File: src/rtl/l1_cache_pkg.sv
// ---------------------------------------------------------------------------
// l1_cache_pkg
// Shared definitions for the split L1 (2-way I-cache, 4-way D-cache) and its
// single L2 port scheduler.
//   - address split: tag 12 / index 14 / offset 6
//   - sched_state_t: port scheduler FSM states
//   - SRC_I / SRC_D: encoding of the requesting L1 on l2_req_src
// ---------------------------------------------------------------------------
package l1_cache_pkg;

  localparam int TAG_WIDTH    = 12;
  localparam int INDEX_WIDTH  = 14;
  localparam int OFFSET_WIDTH = 6;

  typedef enum logic [2:0] {
    ST_IDLE  = 3'd0,
    ST_ISSUE = 3'd1,
    ST_WAIT  = 3'd2,
    ST_RESP  = 3'd3,
    ST_INV   = 3'd4
  } sched_state_t;

  localparam logic SRC_I = 1'b0;
  localparam logic SRC_D = 1'b1;

endpackage

File: src/rtl/l1_l2_port_scheduler_if.sv
// ---------------------------------------------------------------------------
// l1_l2_port_scheduler_if
// Bundles the L1 request, L2 request/response, evict/invalidate and status
// signals of the L2 port scheduler.
//   master : the scheduler's view (drives readies, L2 request, resp pulses,
//            invalidate, busy)
//   slave  : the environment's view (L1 caches and L2)
// ---------------------------------------------------------------------------
interface l1_l2_port_scheduler_if #(
  parameter int ADDR_WIDTH = 32
);
  logic                  i_req_valid;
  logic                  i_req_ready;
  logic [ADDR_WIDTH-1:0] i_req_addr;
  logic                  d_req_valid;
  logic                  d_req_ready;
  logic [ADDR_WIDTH-1:0] d_req_addr;
  logic                  d_req_write;
  logic                  l2_req_valid;
  logic                  l2_req_ready;
  logic [ADDR_WIDTH-1:0] l2_req_addr;
  logic                  l2_req_write;
  logic                  l2_req_src;
  logic                  l2_resp_valid;
  logic                  i_resp_valid;
  logic                  d_resp_valid;
  logic                  l2_evict_valid;
  logic [ADDR_WIDTH-1:0] l2_evict_addr;
  logic                  l2_evict_ready;
  logic                  d_inv_valid;
  logic [ADDR_WIDTH-1:0] d_inv_addr;
  logic                  busy;

  modport master (
    input  i_req_valid, i_req_addr,
    input  d_req_valid, d_req_addr, d_req_write,
    input  l2_req_ready, l2_resp_valid,
    input  l2_evict_valid, l2_evict_addr,
    output i_req_ready, d_req_ready,
    output l2_req_valid, l2_req_addr, l2_req_write, l2_req_src,
    output i_resp_valid, d_resp_valid,
    output l2_evict_ready, d_inv_valid, d_inv_addr, busy
  );

  modport slave (
    output i_req_valid, i_req_addr,
    output d_req_valid, d_req_addr, d_req_write,
    output l2_req_ready, l2_resp_valid,
    output l2_evict_valid, l2_evict_addr,
    input  i_req_ready, d_req_ready,
    input  l2_req_valid, l2_req_addr, l2_req_write, l2_req_src,
    input  i_resp_valid, d_resp_valid,
    input  l2_evict_ready, d_inv_valid, d_inv_addr, busy
  );

endinterface

File: src/rtl/l1_l2_port_scheduler_rr_arbiter.sv
// ---------------------------------------------------------------------------
// l1_rr_arbiter
// Two-input round-robin arbiter (I side vs D side) for L1 read fills.
//   clk, rst_n     : clock, synchronous active-low reset (pointer -> I)
//   req_i, req_d   : read requests
//   upd_en         : a read grant was actually taken this cycle
//   gnt_i, gnt_d   : one-hot grant (combinational)
// The pointer names the side that wins a tie; after a taken grant it moves
// to the side opposite the winner.
// ---------------------------------------------------------------------------
module l1_rr_arbiter (
  input  logic clk,
  input  logic rst_n,
  input  logic req_i,
  input  logic req_d,
  input  logic upd_en,
  output logic gnt_i,
  output logic gnt_d
);
  import l1_cache_pkg::*;

  logic ptr;

  always_ff @(posedge clk) begin
    if (!rst_n) begin
      ptr <= SRC_I;
    end else if (upd_en) begin
      ptr <= gnt_i ? SRC_D : SRC_I;
    end
  end

  always_comb begin
    gnt_i = req_i & ((ptr == SRC_I) | ~req_d);
    gnt_d = req_d & ((ptr == SRC_D) | ~req_i);
  end

endmodule

File: src/rtl/l1_l2_port_scheduler.sv
// ---------------------------------------------------------------------------
// l1_l2_port_scheduler
// Shares the single L2 request port between the L1 I-cache and D-cache and
// turns L2 evict commands into a one-cycle D-cache invalidate. One L2
// transaction is outstanding at a time.
//   clk, rst_n : clock, synchronous active-low reset
//   bus        : l1_l2_port_scheduler_if.master (L1 requests, L2 request and
//                response, evict/invalidate, busy)
// Arbitration in IDLE: evict > D writeback > round-robin(I fill, D fill).
// Optional build macro SCHED_STATS_EN adds saturating grant counters
// stat_i_fill, stat_d_fill, stat_d_wb, stat_evict (CNT_WIDTH bits each).
// ---------------------------------------------------------------------------
module l1_l2_port_scheduler #(
  parameter int ADDR_WIDTH   = 32,
  parameter int OFFSET_WIDTH = 6,
  parameter int CNT_WIDTH    = 16
) (
  input  logic                  clk,
  input  logic                  rst_n,
  l1_l2_port_scheduler_if.master bus
`ifdef SCHED_STATS_EN
  ,
  output logic [CNT_WIDTH-1:0]  stat_i_fill,
  output logic [CNT_WIDTH-1:0]  stat_d_fill,
  output logic [CNT_WIDTH-1:0]  stat_d_wb,
  output logic [CNT_WIDTH-1:0]  stat_evict
`endif
);
  import l1_cache_pkg::*;

  function automatic logic [ADDR_WIDTH-1:0] line_align(input logic [ADDR_WIDTH-1:0] a);
    logic [ADDR_WIDTH-1:0] r;
    r = a;
    r[OFFSET_WIDTH-1:0] = '0;
    return r;
  endfunction

  sched_state_t          state, state_nxt;
  logic [ADDR_WIDTH-1:0] lat_addr;
  logic                  lat_write;
  logic                  lat_src;

  logic idle_ok, evict_req, wb_req, dfill_req;
  logic grant_evict, grant_wb, grant_rd, grant_i, grant_df;
  logic rr_gnt_i, rr_gnt_d;

  // Grants are gated by rst_n so nothing is handshaken during reset.
  always_comb begin
    idle_ok     = (state == ST_IDLE) & rst_n;
    evict_req   = bus.l2_evict_valid;
    wb_req      = bus.d_req_valid & bus.d_req_write;
    dfill_req   = bus.d_req_valid & ~bus.d_req_write;
    grant_evict = idle_ok & evict_req;
    grant_wb    = idle_ok & ~evict_req & wb_req;
    grant_rd    = idle_ok & ~evict_req & ~wb_req;
    grant_i     = grant_rd & rr_gnt_i;
    grant_df    = grant_rd & rr_gnt_d;
  end

  // Writebacks and evicts never move the read pointer.
  l1_rr_arbiter u_rr (
    .clk    (clk),
    .rst_n  (rst_n),
    .req_i  (bus.i_req_valid),
    .req_d  (dfill_req),
    .upd_en (grant_i | grant_df),
    .gnt_i  (rr_gnt_i),
    .gnt_d  (rr_gnt_d)
  );

  always_ff @(posedge clk) begin
    if (!rst_n) begin
      state <= ST_IDLE;
    end else begin
      state <= state_nxt;
    end
  end

  always_comb begin
    state_nxt = state;
    case (state)
      ST_IDLE: begin
        if (grant_evict) begin
          state_nxt = ST_INV;
        end else if (grant_wb | grant_i | grant_df) begin
          state_nxt = ST_ISSUE;
        end
      end
      ST_ISSUE: if (bus.l2_req_ready)  state_nxt = ST_WAIT;
      ST_WAIT:  if (bus.l2_resp_valid) state_nxt = ST_RESP;
      ST_RESP:  state_nxt = ST_IDLE;
      ST_INV:   state_nxt = ST_IDLE;
      default:  state_nxt = ST_IDLE;
    endcase
  end

  // An evict reuses lat_addr for the invalidate; src/write keep their values.
  always_ff @(posedge clk) begin
    if (!rst_n) begin
      lat_addr  <= '0;
      lat_write <= 1'b0;
      lat_src   <= SRC_I;
    end else if (grant_evict) begin
      lat_addr  <= line_align(bus.l2_evict_addr);
    end else if (grant_wb | grant_df) begin
      lat_addr  <= line_align(bus.d_req_addr);
      lat_write <= grant_wb;
      lat_src   <= SRC_D;
    end else if (grant_i) begin
      lat_addr  <= line_align(bus.i_req_addr);
      lat_write <= 1'b0;
      lat_src   <= SRC_I;
    end
  end

  always_comb begin
    bus.i_req_ready    = grant_i;
    bus.d_req_ready    = grant_wb | grant_df;
    bus.l2_evict_ready = grant_evict;
    bus.l2_req_valid   = (state == ST_ISSUE);
    bus.l2_req_addr    = lat_addr;
    bus.l2_req_write   = lat_write;
    bus.l2_req_src     = lat_src;
    bus.i_resp_valid   = (state == ST_RESP) & (lat_src == SRC_I);
    bus.d_resp_valid   = (state == ST_RESP) & (lat_src == SRC_D);
    bus.d_inv_valid    = (state == ST_INV);
    bus.d_inv_addr     = lat_addr;
    bus.busy           = (state != ST_IDLE);
  end

`ifdef SCHED_STATS_EN
  function automatic logic [CNT_WIDTH-1:0] sat_inc(input logic [CNT_WIDTH-1:0] v);
    return (&v) ? v : v + {{(CNT_WIDTH-1){1'b0}}, 1'b1};
  endfunction

  always_ff @(posedge clk) begin
    if (!rst_n) begin
      stat_i_fill <= '0;
      stat_d_fill <= '0;
      stat_d_wb   <= '0;
      stat_evict  <= '0;
    end else begin
      if (grant_i)     stat_i_fill <= sat_inc(stat_i_fill);
      if (grant_df)    stat_d_fill <= sat_inc(stat_d_fill);
      if (grant_wb)    stat_d_wb   <= sat_inc(stat_d_wb);
      if (grant_evict) stat_evict  <= sat_inc(stat_evict);
    end
  end
`else
  logic unused_cnt_width;
  assign unused_cnt_width = (CNT_WIDTH > 0);
`endif

endmodule

File: src/flat_wrapper.sv
// flat-port wrapper written by rule: the top's interface ports become plain ports
module l1_l2_port_scheduler_flat import l1_cache_pkg::*;
#(
  parameter int ADDR_WIDTH   = 32,
  parameter int OFFSET_WIDTH = 6,
  parameter int CNT_WIDTH    = 16
)
  (clk, rst_n, bus_i_req_valid, bus_i_req_addr, bus_d_req_valid, bus_d_req_addr, bus_d_req_write, bus_l2_req_ready, bus_l2_resp_valid, bus_l2_evict_valid, bus_l2_evict_addr, bus_i_req_ready, bus_d_req_ready, bus_l2_req_valid, bus_l2_req_addr, bus_l2_req_write, bus_l2_req_src, bus_i_resp_valid, bus_d_resp_valid, bus_l2_evict_ready, bus_d_inv_valid, bus_d_inv_addr, bus_busy);
  l1_l2_port_scheduler_if #(.ADDR_WIDTH(ADDR_WIDTH)) bus_i ();
  input  logic clk;
  input  logic rst_n;
  input wire logic [$bits(bus_i.i_req_valid)-1:0] bus_i_req_valid;
  input wire logic [$bits(bus_i.i_req_addr)-1:0] bus_i_req_addr;
  input wire logic [$bits(bus_i.d_req_valid)-1:0] bus_d_req_valid;
  input wire logic [$bits(bus_i.d_req_addr)-1:0] bus_d_req_addr;
  input wire logic [$bits(bus_i.d_req_write)-1:0] bus_d_req_write;
  input wire logic [$bits(bus_i.l2_req_ready)-1:0] bus_l2_req_ready;
  input wire logic [$bits(bus_i.l2_resp_valid)-1:0] bus_l2_resp_valid;
  input wire logic [$bits(bus_i.l2_evict_valid)-1:0] bus_l2_evict_valid;
  input wire logic [$bits(bus_i.l2_evict_addr)-1:0] bus_l2_evict_addr;
  output wire logic [$bits(bus_i.i_req_ready)-1:0] bus_i_req_ready;
  output wire logic [$bits(bus_i.d_req_ready)-1:0] bus_d_req_ready;
  output wire logic [$bits(bus_i.l2_req_valid)-1:0] bus_l2_req_valid;
  output wire logic [$bits(bus_i.l2_req_addr)-1:0] bus_l2_req_addr;
  output wire logic [$bits(bus_i.l2_req_write)-1:0] bus_l2_req_write;
  output wire logic [$bits(bus_i.l2_req_src)-1:0] bus_l2_req_src;
  output wire logic [$bits(bus_i.i_resp_valid)-1:0] bus_i_resp_valid;
  output wire logic [$bits(bus_i.d_resp_valid)-1:0] bus_d_resp_valid;
  output wire logic [$bits(bus_i.l2_evict_ready)-1:0] bus_l2_evict_ready;
  output wire logic [$bits(bus_i.d_inv_valid)-1:0] bus_d_inv_valid;
  output wire logic [$bits(bus_i.d_inv_addr)-1:0] bus_d_inv_addr;
  output wire logic [$bits(bus_i.busy)-1:0] bus_busy;
  assign bus_i.i_req_valid = bus_i_req_valid;
  assign bus_i.i_req_addr = bus_i_req_addr;
  assign bus_i.d_req_valid = bus_d_req_valid;
  assign bus_i.d_req_addr = bus_d_req_addr;
  assign bus_i.d_req_write = bus_d_req_write;
  assign bus_i.l2_req_ready = bus_l2_req_ready;
  assign bus_i.l2_resp_valid = bus_l2_resp_valid;
  assign bus_i.l2_evict_valid = bus_l2_evict_valid;
  assign bus_i.l2_evict_addr = bus_l2_evict_addr;
  assign bus_i_req_ready = bus_i.i_req_ready;
  assign bus_d_req_ready = bus_i.d_req_ready;
  assign bus_l2_req_valid = bus_i.l2_req_valid;
  assign bus_l2_req_addr = bus_i.l2_req_addr;
  assign bus_l2_req_write = bus_i.l2_req_write;
  assign bus_l2_req_src = bus_i.l2_req_src;
  assign bus_i_resp_valid = bus_i.i_resp_valid;
  assign bus_d_resp_valid = bus_i.d_resp_valid;
  assign bus_l2_evict_ready = bus_i.l2_evict_ready;
  assign bus_d_inv_valid = bus_i.d_inv_valid;
  assign bus_d_inv_addr = bus_i.d_inv_addr;
  assign bus_busy = bus_i.busy;
  l1_l2_port_scheduler #(.ADDR_WIDTH(ADDR_WIDTH), .OFFSET_WIDTH(OFFSET_WIDTH), .CNT_WIDTH(CNT_WIDTH)) u_core (.clk(clk), .rst_n(rst_n), .bus(bus_i));
endmodule
File: config.mk
export PLATFORM = ihp-sg13g2
export DESIGN_NAME = l1_l2_port_scheduler_flat
export DESIGN_NICKNAME = d
export VERILOG_FILES = /design/src/rtl/l1_cache_pkg.sv /design/src/rtl/l1_l2_port_scheduler_if.sv /design/src/rtl/l1_l2_port_scheduler_rr_arbiter.sv /design/src/rtl/l1_l2_port_scheduler.sv /design/src/flat_wrapper.sv
export SDC_FILE = /design/constraint.sdc
export NUM_CORES = 1
export LEC_CHECK = 0
export BUFFER_PORTS_ARGS = -buffer_cell sg13g2_buf_2
export CORE_ASPECT_RATIO = 0.9
export CORE_UTILIZATION = 45
export CTS_CLUSTER_DIAMETER = 60
export DETAILED_ROUTE_END_ITERATION = 12
export GPL_TIMING_DRIVEN = 0
export PLACE_DENSITY_LB_ADDON = 0.3
export SYNTH_ARGS = -nofsm -noshare
export SYNTH_HDL_FRONTEND = slang
export SYNTH_SLANG_ARGS = --single-unit
File: constraint.sdc
create_clock -name clk -period 1.27 [get_ports clk]
set_input_delay 0.0635 -clock clk [delete_from_list [all_inputs] [get_ports clk]]
set_output_delay 0.0635 -clock clk [all_outputs]
set_load 0.03 [all_outputs]
After elaboration in Yosys (flattened, before gate mapping):

Index checks and enable logic that the tools add are counted.

* register bits: 32
* bits of input ports: 104
* output and inout bits: 74
* word-level logic and storage cells: 57

* eq/ne operators: 7
* muxes and demuxes: 12
* bitwise gates (word level): 27
* reduce and logical (&&, ||, !) cells: 6

Operators with widths (count)
* 32-bit 2-to-1 mux: 3
* 1-bit AND: 13
* 3-bit 2-to-1 mux: 4
* 3-bit one-hot mux with 3 select lines: 1
* 1-bit inverter: 8
* 3-bit by 2-bit equality test with 1-bit output, second input constant: 2
* 1-bit OR: 6
* 3-bit nonzero test: 2
* 1-bit 2-to-1 mux: 4
* 2-bit != test, second input constant: 2
* 3-bit by 1-bit equality test with 1-bit output, second input constant: 1
* 3-bit equality test, second input constant: 1
* 3-bit logical NOT: 1
* 3-bit != test, second input constant: 1
* 3-bit AND reduction: 1
* 2-bit AND reduction: 1
* 2-bit nonzero test: 1

Depth between registers and ports, before layout:

Gate-level depths: netlist (run 1).

* word-level depth: 11
* mapped depth: 7
* mapped depth without buffers: 4

By module:

A second synthesis (run 1) with hierarchy kept.

* cell total of the unflattened synthesis: 304
* area, all modules: 4712.0 µm²

Modules (own cells, without submodules)
* l1_l2_port_scheduler: instances 1, cells an instance 295, area an instance 4586.8 µm², sequential area each 1518.7 µm²
* l1_rr_arbiter: instances 1, cells an instance 9, area an instance 125.2 µm², sequential area each 49.0 µm²

Worst setup path before layout (run 1):

OpenSTA, ideal clock, no wires.

* path type: register -> register
* from: register u_core.state[1]
* to: register u_core.lat_addr[10], in the netlist u_core.bus.d_inv_addr[10]
* setup time: 127 ps
* data arrival time: 815 ps
* data required time: 1143 ps
* setup slack: 328 ps
* stages on the path, launching flop included: 8
* path buffers: 3
* clock period less this slack: 942 ps
* path through: dfrbpq_1 -> buf_8 -> or2_1 -> buf_8 -> buf_16 -> nor4_1 -> o21ai_1 -> o21ai_1

* cells in the longest elaborated chain, start to end: 8
* elaborated cells on any way between the ends: 12
* those cells by class: 2 x mux; 8 x bitwise; 2 x reduce/logical

Ends and longest elaborated chain
* start, declared: RTL line l1_l2_port_scheduler.sv:38 `sched_state_t state, state_nxt;`
* start signal, assigned: RTL line l1_l2_port_scheduler.sv:75 `state <= state_nxt;`
* 3-bit logical NOT *: RTL line l1_l2_port_scheduler.sv:49 `idle_ok = (state == ST_IDLE) & rst_n;`
* 1-bit AND *: RTL line l1_l2_port_scheduler.sv:49
* 1-bit AND: RTL line l1_l2_port_scheduler.sv:54, l1_l2_port_scheduler.sv:55
* 1-bit AND: RTL line l1_l2_port_scheduler.sv:55 `grant_rd = idle_ok & ~evict_req & ~wb_req;`
* 1-bit AND: RTL line l1_l2_port_scheduler.sv:57 `grant_df = grant_rd & rr_gnt_d;`
* 1-bit OR: RTL line l1_l2_port_scheduler.sv:105 `end else if (grant_wb | grant_df) begin`
* 32-bit 2-to-1 mux: RTL line l1_l2_port_scheduler.sv:105
* 32-bit 2-to-1 mux: RTL line l1_l2_port_scheduler.sv:103 `end else if (grant_evict) begin`
* end signal, assigned: RTL line l1_l2_port_scheduler.sv:104 `lat_addr <= line_align(bus.l2_evict_addr);`
* end signal, assigned: RTL line l1_l2_port_scheduler.sv:106 `lat_addr <= line_align(bus.d_req_addr);`
* end signal, assigned: RTL line l1_l2_port_scheduler.sv:110 `lat_addr <= line_align(bus.i_req_addr);`
* end, declared: RTL line l1_l2_port_scheduler.sv:39 `logic [ADDR_WIDTH-1:0] lat_addr;`

Mark *: on every way between the ends. The rest lies on a longest branch, timed or not.
A chain may end at the register's enable or synchronous reset.

Worst setup path after layout (run 1):

* from: register u_core.state[1]
* to: output port bus_d_req_ready

* cells in the longest elaborated chain, start to end: 6
* elaborated cells on any way between the ends: 7
* those cells by class: 6 x bitwise; 1 x reduce/logical

Ends and longest elaborated chain
* 3-bit logical NOT *: RTL line l1_l2_port_scheduler.sv:49
* 1-bit AND *: RTL line l1_l2_port_scheduler.sv:49
* 1-bit AND *: RTL line l1_l2_port_scheduler.sv:54, l1_l2_port_scheduler.sv:55
* 1-bit AND: RTL line l1_l2_port_scheduler.sv:55
* 1-bit AND: RTL line l1_l2_port_scheduler.sv:57
* 1-bit OR *: RTL line l1_l2_port_scheduler.sv:118 `bus.d_req_ready = grant_wb | grant_df;`
* end, declared: RTL line flat_wrapper.sv:22 `output wire logic [$bits(bus_i.d_req_ready)-1:0] bus_d_req_ready;`

Marked as above.

==> flow_summary.yaml, run 1 <==
die:
  floorplan.die_area_mm2: 0.0176
  core.rowCount: 24
  die_w_um: 138
  coreArea_mm2: 0.00932
  die_height_um: 128
  initial_utilization: 0.461
  ios: 178
  tap-cell-count: 0
finish:
  multi_input_area_mm2: 0.00207
  final.fill_count: 492
  diodes: 0
  fin_nets: 632
  final_util: 0.680
  area_growth_pct: 47.6
  finalInstanceArea_mm2: 0.00634
  final_layout_size_suffix_gt1_frac: 0.413
  regArea_mm2: 0.00157
sta:
  slew_violations: 0
  hold_viol_final: 0
  fmax_mhz: 830
  tightest_slew_ps: 258
  setup_slack_ps: 65.4
  relSlewSlack: 0.897
  fin_skew_ps: 3.86
  drv_fanout: 0
  finalCriticalPeriod_ps: 1200
  setup_viol: 0
  fin_crit_sh: 0.948
placement:
  hpwl_um: 10900
  portBuffers: 147
  routabilityCongestion: 0.569
  place_worst_setup_slack_ps: -194
  placed_cell_area_mm2: 0.00610
worst_setup_path:
  reg2reg_from: "u_core.u_rr.ptr$_SDFFE_PN0P_"
  worstPathRequired_ps: 1210
  endpoint_kind: "output port"
  setup.worst_path.start: "u_core.state[1]$_SDFFE_PN0P_"
  criticalPathCategory: "reg2out"
  worstPathArrival_ps: 1140
  worstPathMaxFanout: 8
  worstSetupStartpointType: "register"
logic_synthesis:
  yosysWarnings: 1
  synth_cell_type_count: 28
  yosys-top-cells-area: "dfrbpq_1 36%, o21ai_1 12%, nor4_2 10%"
  ys_seq_area_frac: 0.365
  yosys.area.top_type: "dfrbpq_1"
  synth_comb_area_leader: "simple AND/OR/NAND/NOR gates"
  ys.flop_type: "dfrbpq_1"
  synthXorXnorAreaFrac: 0
  yosysTopAreaCellShare: 0.365
  syn_area_mm2: 0.00430
  synth-simple-area-share: 0.337
  synthMuxAreaShare: 0
  synthesis.instances: 302
  synth_compound_area_frac: 0.142
  synth_seq_cells: 32
  syn_avg_cell_area_um2: 14.2
grt:
  grt_pass1_vias: 2838
  antenna_found_initial: 0
  grt_pass1_wl_um: 19200
  grt_use_total: 0.0995
  grt_max_degree: 9
  grt_overflow: 0
clock_network:
  max-clock-path-buffers: 2
  cts_htree_levels: 3
  hold_buffers: 0
  clkLatencyLatePin_ps: 220
  cts_sinks: 32
  clk_pin_slew_ps: 40
  cts_root_buffer: "buf_4"
  cts_made_buffers: 9
  cts_tree: "done"
drt:
  drtPass1Iterations: 4
  viasPerCell: 5.27
  drc: 0
  drtIter0Drc: 205
  wl_um: 12900
  wl_per_cell_um: 24.6
  ant_nets: 0
  vias: 2770
pwr:
  power.leakage_nw: 226
  cellPowerDensity_mw_per_mm2: 485
  ir_worst_vdd_v: 0.00572
job:
  cap_viol_max_count: 0
run_status:
  status: "complete, no violations"
worst_hold_path:
  min_from: "bus_l2_req_ready"
  hp-class: "in2reg"
## sequential cells by signal, summed over array words and instances, names as in the netlist
| signal | flops |
|---|---|
| u_core.u_rr.ptr | 1 |
| u_core.bus.l2_req_write | 1 |
| u_core.bus.l2_req_src | 1 |
| u_core.state | 3 |
| u_core.bus.d_inv_addr | 26 |
## through the flow
stage / TNS, ps / hold slack [ps] / instances / power (mW)
finish: 0 / 38.4 / 526 / 3.07
global route: -2.21 / 33.2 / 526 / 3.21
CTS: 0 / 29.2 / 525 / 3.07
detailed placement: -2820 / 266 / 514 / 2.56
global placement: 0 / 254 / 491 / 2.52
floorplan: 0 / 148 / 344 / 2.19
## synth_stat cells, types with 2 or more instances
| cell type | count |
|---|---|
| buf_2 | 7 |
| nor2b_1 | 28 |
| inv_1 | 7 |
| dfrbpq_1 | 32 |
| nor4_2 | 20 |
| a21oi_1 | 3 |
| buf_1 | 45 |
| nor4_1 | 7 |
| o21ai_1 | 58 |
| a21oi_2 | 2 |
| buf_8 | 6 |
| or3_1 | 3 |
| nor2_1 | 5 |
| nand2_1 | 29 |
| buf_4 | 3 |
| nand2b_1 | 4 |
| nor3_1 | 32 |
## cell families after synthesis
kind of cell	Yosys count
buffers and inverters	69
AND/OR/NAND/NOR	134
other	2
flip-flops	32
AO/OA/AOI/OAI	65
## final timing paths
check | end | slack (ps) | cells after the start
worst max-delay path | bus_d_req_ready | 70 | 8
worst min-delay path | u_core.state[1]$_SDFFE_PN0P_ | 40 | 3
worst max register to register | u_core.bus.d_inv_addr[26]$_SDFFE_PN0P_ | 90 | 8
worst min register to register | u_core.bus.d_inv_addr[20]$_SDFFE_PN0P_ | 290 | 2
## critical path, cell delays in order (launching register included)
cell      delay (ps)
dfrbpq_2         190
buf_8             70
or2_1            110
buf_8             90
buf_8             80
buf_4            100
or3_1            160
inv_2             50
buf_8             80
## routing by layer
| layer | GRT usage | vias to the layer above | wire length [µm] | share of wire |
|---|---|---|---|---|
| Metal5 | 0 | - | 12 | 0.00093 |
| Metal4 | 0.00304 | 2 | 420 | 0.032 |
| Metal3 | 0.152 | 81 | 5530 | 0.43 |
| Metal2 | 0.260 | 1247 | 6980 | 0.54 |
| Metal1 | - | 1440 | - | - |
## layout by cell type, fill, tap and decap left out, types with 2 or more instances in the layout
| master | synthesis | layout |
|---|---|---|
| a21oi_1 | 3 | 3 |
| a21oi_2 | 2 | 2 |
| buf_1 | 45 | 57 |
| buf_2 | 7 | 162 |
| buf_4 | 3 | 17 |
| buf_8 | 6 | 7 |
| dfrbpq_1 | 32 | 28 |
| dfrbpq_2 | 0 | 4 |
| inv_1 | 7 | 6 |
| nand2_1 | 29 | 29 |
| nand2b_1 | 4 | 4 |
| nor2_1 | 5 | 4 |
| nor2b_1 | 28 | 28 |
| nor3_1 | 32 | 31 |
| nor3_2 | 1 | 2 |
| nor4_1 | 7 | 7 |
| nor4_2 | 20 | 20 |
| o21ai_1 | 58 | 58 |
| or3_1 | 3 | 3 |
| tiehi | 1 | 32 |
| tielo | 1 | 12 |
## repair_timing
action | CTS | global route
gates resized for setup | 11 | 17
pin swaps | 1 | 3
setup buffers | 2 | 1
setup endpoints to repair | 19 | 24
## report_power, final
| part | internal, mW | switching, mW |
|---|---|---|
| sequential | 1.52 | 0.0541 |
| clock | 0.259 | 0.238 |
| combinational | 0.428 | 0.578 |
| total | 2.20 | 0.870 |
## cell type report
class                           count  area share
Clock buffer                        9      0.0206
Timing Repair Buffer              173       0.249
Tie cell                           44      0.0504
Sequential cell                    32       0.248
Inverter                            7     0.00629
Multi-Input combinational cell    199       0.326
Buffer                             62      0.0990
Note: power is estimated with default switching activity, not from simulation.
==> run 2, diff against run 1 <==
Settings changed: CORE_UTILIZATION 45 to 41.
Clock period 1.27 ns to 1.1 ns, I/O delays scaled along.
==> run 2 against run 1 <==
Clock skew barely moved; utilization decreased by 1.5 points; global-route usage fell by 0.52 points; register-to-register slack got worse by 70 ps; sequential power is 15% higher; clock power increased by 14%; final cell count is 3.2% higher; largest power group unchanged; highest routed layer unchanged.
==> flow_summary.yaml, run 2 (synthesis gave the netlist of run 1 again) <==
pwr:
  cellPowerDensity_mw_per_mm2: 541
  power_mw: 3.66
  power.leakage_nw: 258
  ir_worst_vdd_v: 0.00696
clock_network:
  clkLatencyLatePin_ps: 220
  clk_pin_slew_ps: 40
  cts_sinks: 32
  cts_tree: "done"
  cts_root_buffer: "buf_4"
  cts_htree_levels: 3
  cts_made_buffers: 9
  hold_buffers: 0
  max-clock-path-buffers: 2
drt:
  wl_um: 13600
  wl_metal4_um: 540
  viasPerCell: 5.28
  drtPass1Iterations: 4
  vias: 2869
  ant_nets: 0
  routed.top_layer: "Metal5"
  drc: 0
  drtIter0Drc: 173
  wl_metal3_um: 5860
  metal2Wirelength_um: 7200
  wl_per_cell_um: 25.1
finish:
  final.fill_count: 556
  regArea_mm2: 0.00157
  layout_commonest_cell: "buf_2"
  fin_nets: 649
  final_layout_size_suffix_gt1_frac: 0.424
  final_util: 0.665
  diodes: 0
  multi_input_area_mm2: 0.00212
  largest_register_ffs: 26
  finalNonFillerCells: 543
  area_growth_pct: 57.3
  final_cell_mix: "161 x buf_2, 68 x buf_1, 58 x o21ai_1"
placement:
  placed_cells: 514
  routabilityCongestion: 0.554
  hpwl_um: 11000
  portBuffers: 147
sta:
  hold_slack_ps: 24.2
  rsz0062_at_grt: "yes"
  setup_viol: 0
  tightest_slew_ps: 267
  relSlewSlack: 0.893
  drv_fanout: 0
  finalCriticalPeriod_ps: 1080
  fin_crit_sh: 0.982
  fmax_mhz: 926
  fin_skew_ps: 3.37
  slew_violations: 0
  hold_viol_final: 0
worst_setup_path:
  worstSetupStartpointType: "register"
  worstPathMaxFanout: 5
  worstPathRequired_ps: 1200
  endpoint_kind: "register"
  worstPathArrival_ps: 1180
  criticalPathCategory: "reg2reg"
die:
  tap-cell-count: 0
  initial_utilization: 0.423
  die_height_um: 132
  floorplan.die_area_mm2: 0.0189
  coreArea_mm2: 0.0102
  core.rowCount: 25
  die_w_um: 143
  ios: 178
grt:
  grt_pass1_vias: 2855
  antenna_found_initial: 0
  grt_max_degree: 9
  grt_use_total: 0.0943
  grt_overflow: 0
  grt_pass1_wl_um: 19900
run_status:
  status: "complete, no violations"
job:
  cap_viol_max_count: 0
worst_hold_path:
  hp-class: "in2reg"
[run 2: changes by cell type in the layout (fill, tap and decap cells not counted), moves of 2 or more]
cell,before,now
buf_1,57,68
buf_16,1,5
buf_4,17,12
buf_8,7,15
nor2_1,4,2
nor2_2,1,3
nor4_1,7,4
nor4_2,20,23
[run 2: metal layers]
metal,GRT usage,vias to the layer above
Metal1,-,1474
Metal4,0,4
Metal2,0.239,1297
Metal3,0.147,94
Metal5,0,-
[run 2: cell type report]
type                    count  share of cell area
repair buffers            192               0.285
tie cells                  44              0.0472
flip-flops and latches     32               0.233
inverters                   7             0.00591
multi-input cells         199               0.313
clock buffers               9              0.0193
plain buffers              60              0.0966
[run 2: timing repair]
action | in CTS | in global routing
setup buffers | 13 | 11
setup endpoints to repair | 34 | 29
pin swaps | 18 | 10
resized for setup | 47 | 22
[run 2: worst paths after layout]
| path | startpoint | endpoint | slack, ps | cells after the start |
|---|---|---|---|---|
| worst max-delay path | u_core.state[1]$_SDFFE_PN0P_ | u_core.bus.l2_req_src$_SDFFE_PN0P_ | 20 | 7 |
| worst max register to register | u_core.state[1]$_SDFFE_PN0P_ | u_core.bus.l2_req_src$_SDFFE_PN0P_ | 20 | 7 |
| worst min-delay path | bus_l2_req_ready | u_core.state[1]$_SDFFE_PN0P_ | 20 | 3 |
| worst min register to register | u_core.bus.d_inv_addr[27]$_SDFFE_PN0P_ | u_core.bus.d_inv_addr[27]$_SDFFE_PN0P_ | 290 | 2 |
[run 2: power breakdown]
part           internal [mW]  switching [mW]
clock                  0.298           0.267
sequential              1.75          0.0598
combinational          0.584           0.700
[run 2: critical path, cell delays in order (launching register included)]
cell	delay (ps)
dfrbpq_2	190
or2_1	120
buf_8	90
buf_1	70
or3_1	170
buf_1	110
o21ai_1	120
a21oi_1	90
[run 2: per-stage QoR]
step	cell area [µm²]	setup WS, ps	TNS (ps)
after global routing	6760	-56.9	-232
after floorplan	4600	158	0
final	6760	20.0	0
after detailed placement	6100	-366	-7700
after global placement	5930	24.9	0
after CTS	6590	-69.3	-219
==> run 3, diff against run 2 <==
--- a/config.mk
+++ b/config.mk
@@ -9,3 +9,3 @@
 export CORE_ASPECT_RATIO = 0.9
-export CORE_UTILIZATION = 41
+export CORE_UTILIZATION = 42
 export CTS_CLUSTER_DIAMETER = 60
@@ -16,2 +16,3 @@
 export SYNTH_HDL_FRONTEND = slang
+export SYNTH_HIERARCHICAL = 1
 export SYNTH_SLANG_ARGS = --single-unit
--- a/constraint.sdc
+++ b/constraint.sdc
@@ -3,2 +3,2 @@
 set_output_delay 0.055 -clock clk [all_outputs]
-set_load 0.03 [all_outputs]
+set_load 0.01 [all_outputs]
==> run 3 against run 2 <==
The run now ends with setup timing unresolved; area after synthesis increased by 9.7%; clock skew increased by 4.2 ps; register-to-register slack got worse by 180 ps; utilization increased by 1.4 points; total power increased by 1.4%; first-iteration DRC count increased by 10%; largest cell class unchanged; routed wire length increased by 6.6%; setup slack got worse by 190 ps; design area increased by 10%; non-clock buffer count increased by 3; final cell count increased by 0.55%; critical path type is now reg2out.
==> flow_summary.yaml, run 3 <==
drt:
  ant_nets: 0
  wl_um: 14500
  vias: 2860
  drtIter0Drc: 191
  drc: 0
  drtPass1Iterations: 4
  wl_per_cell_um: 26.6
  viasPerCell: 5.24
sta:
  slew_violations: 0
  rsz0062_at_grt: "yes"
  finalCriticalPeriod_ps: 1270
  hold_viol_final: 0
  fin_skew_ps: 7.54
  fin_setup_tns_ps: -3560
  setup_viol: 29
  setup_slack_ps: -166
  relSlewSlack: 0.903
  fin_crit_sh: 1.15
  drv_fanout: 0
  tightest_slew_ps: 242
  fmax_mhz: 790
worst_setup_path:
  crit_chain: "nand2b_1 > and2_2 > buf_8 > a21oi_2 > buf_8 > buf_16 > buf_16 > or3_1 > inv_1 > buf_2"
  crit_family: "buffers and inverters"
  criticalPathCategory: "reg2out"
  worstPathMaxFanout: 4
  worstSetupStartpointType: "register"
  cp_slowest_stage_delay_ps: 190
  crit_slowest_cell: "dfrbpq_2"
  path_buf_inv: 6
  endpoint_kind: "output port"
  worstPathRequired_ps: 1040
  worstPathArrival_ps: 1210
finish:
  finalNonFillerCells: 546
  finalInstanceArea_mm2: 0.00744
  final_layout_size_suffix_gt1_frac: 0.484
  fin_nets: 652
  final.fill_count: 559
  final_cell_mix: "152 x buf_2, 64 x buf_1, 34 x nor3_1"
  layout_commonest_cell: "buf_2"
  diodes: 0
  area_growth_pct: 57.8
  largest_register_ffs: 26
  final_util: 0.679
die:
  tap-cell-count: 0
  initial_utilization: 0.431
  coreArea_mm2: 0.0109
  core.rowCount: 26
  die_height_um: 135
  floorplan.die_area_mm2: 0.0199
  ios: 178
  die_w_um: 147
placement:
  portBuffers: 146
  placed_cells: 515
  routabilityCongestion: 0.567
  placed_cell_area_mm2: 0.00651
  hpwl_um: 11100
logic_synthesis:
  synth_seq_cells: 32
  synth_cell_type_count: 32
  yosys.area.top_type: "dfrbpq_1"
  ys.flop_type: "dfrbpq_1"
  syn_area_mm2: 0.00471
  synth_common_cells: "46 x nor3_1, 41 x buf_1, 32 x dfrbpq_1, 32 x nor2_1, 28 x and2_1"
  ys_seq_area_frac: 0.333
  yosysTopAreaCellShare: 0.333
  yosys-top-cells-area: "dfrbpq_1 33%, nor4_2 11%, nor3_1 8.9%"
  yosysMostFrequentCell: "nor3_1"
  synthesis.instances: 304
  yosysWarnings: 5
  syn_avg_cell_area_um2: 15.5
pwr:
  cellPowerDensity_mw_per_mm2: 499
  power.leakage_nw: 282
  ir_worst_vdd_v: 0.00719
  power_mw: 3.71
clock_network:
  max-clock-path-buffers: 2
  clkLatencyLatePin_ps: 230
  clk_pin_slew_ps: 40
  hold_buffers: 0
  cts_root_buffer: "buf_4"
  cts_htree_levels: 3
  cts_tree: "done"
  cts_sinks: 32
  cts_made_buffers: 9
grt:
  grt_use_total: 0.0997
  antenna_found_initial: 0
  grt_overflow: 0
  grt_pass1_wl_um: 21600
  grt_pass1_vias: 2976
  grt_max_degree: 9
worst_hold_path:
  hp-class: "in2reg"
run_status:
  status: "finished with violations"
  violations: "setup timing"
job:
  cap_viol_max_count: 0
==> run 3: cell types whose count changed in the layout (fill, tap and decap cells not counted), moves of 9 or more <==
cell     previous run  this run
a21o_1              0        26
and2_1              1        26
buf_2             161       152
buf_8              15        25
nand2_1            29         7
nor2_1              2        30
nor2b_1            28         1
nor3_2              3        24
o21ai_1            58         3
==> run 3: timing repair <==
| action | CTS | global route |
|---|---|---|
| pin swaps | 19 | 8 |
| resized for setup | 86 | 16 |
| setup endpoints to repair | 34 | 33 |
| setup buffers | 26 | 6 |
==> run 3: tightest hold or removal path: cells and delay by family <==
| family | cells | cell delay [ps] |
|---|---|---|
| AOI/OAI and AO/OA | 1 | 50 |
| buffers and inverters | 1 | 60 |
| and+or+nand+nor | 1 | 40 |
==> run 3: cell type report <==
class                      count  area, µm²  area share
inverter                       5       30.8     0.00415
buffer                        60        815       0.110
clock buffer                   9        131      0.0176
tie                           44        319      0.0429
timing repair buffer         195       2160       0.291
sequential                    32       1570       0.212
multi-input combinational    201       2410       0.324
==> run 3: path summary, 6_finish.rpt <==
path,startpoint,endpoint,slack (ps),cells past startpoint
max,u_core/u_rr/ptr$_SDFFE_PN0P_,bus_d_req_ready,-170,10
max reg2reg,u_core/u_rr/ptr$_SDFFE_PN0P_,u_core/bus.d_inv_addr[14]$_SDFFE_PN0P_,-160,11
min,bus_l2_req_ready,u_core/state[1]$_SDFFE_PN0P_,20,3
min reg2reg,u_core/bus.d_inv_addr[9]$_SDFFE_PN0P_,u_core/bus.d_inv_addr[9]$_SDFFE_PN0P_,320,1
==> run 3: stage by stage <==
step	hold slack [ps]	setup WS (ps)
after floorplan	147	13.5
final	20.0	-166
after global routing	8.46	-252
after global placement	241	-136
after CTS	2.38	-222
after detailed placement	243	-679
==> run 3: cells by family (layout without fill, tap and decap cells) <==
logic type	count (synthesis)	count (layout)	synth area share
buffers and inverters	68	269	0.178
and+or+nand+nor	168	168	0.399
other	3	44	0.00462
DFF	32	32	0.333
AOI/OAI and AO/OA	33	33	0.0859
==> run 3: metal layers <==
layer   GRT usage  vias to the layer above  routed length [µm]
Metal1          -                     1479                   -
Metal2      0.263                     1284                7830
Metal3      0.148                       93                6140
Metal4    0.00456                        4                 533
Metal5          0                        -                  11
==> run 3: where the power goes <==
part	internal, mW	total (mW)	switching [mW]
logic	0.734	1.28	0.543
clock network	0.299	0.588	0.289
registers	1.78	1.85	0.0707
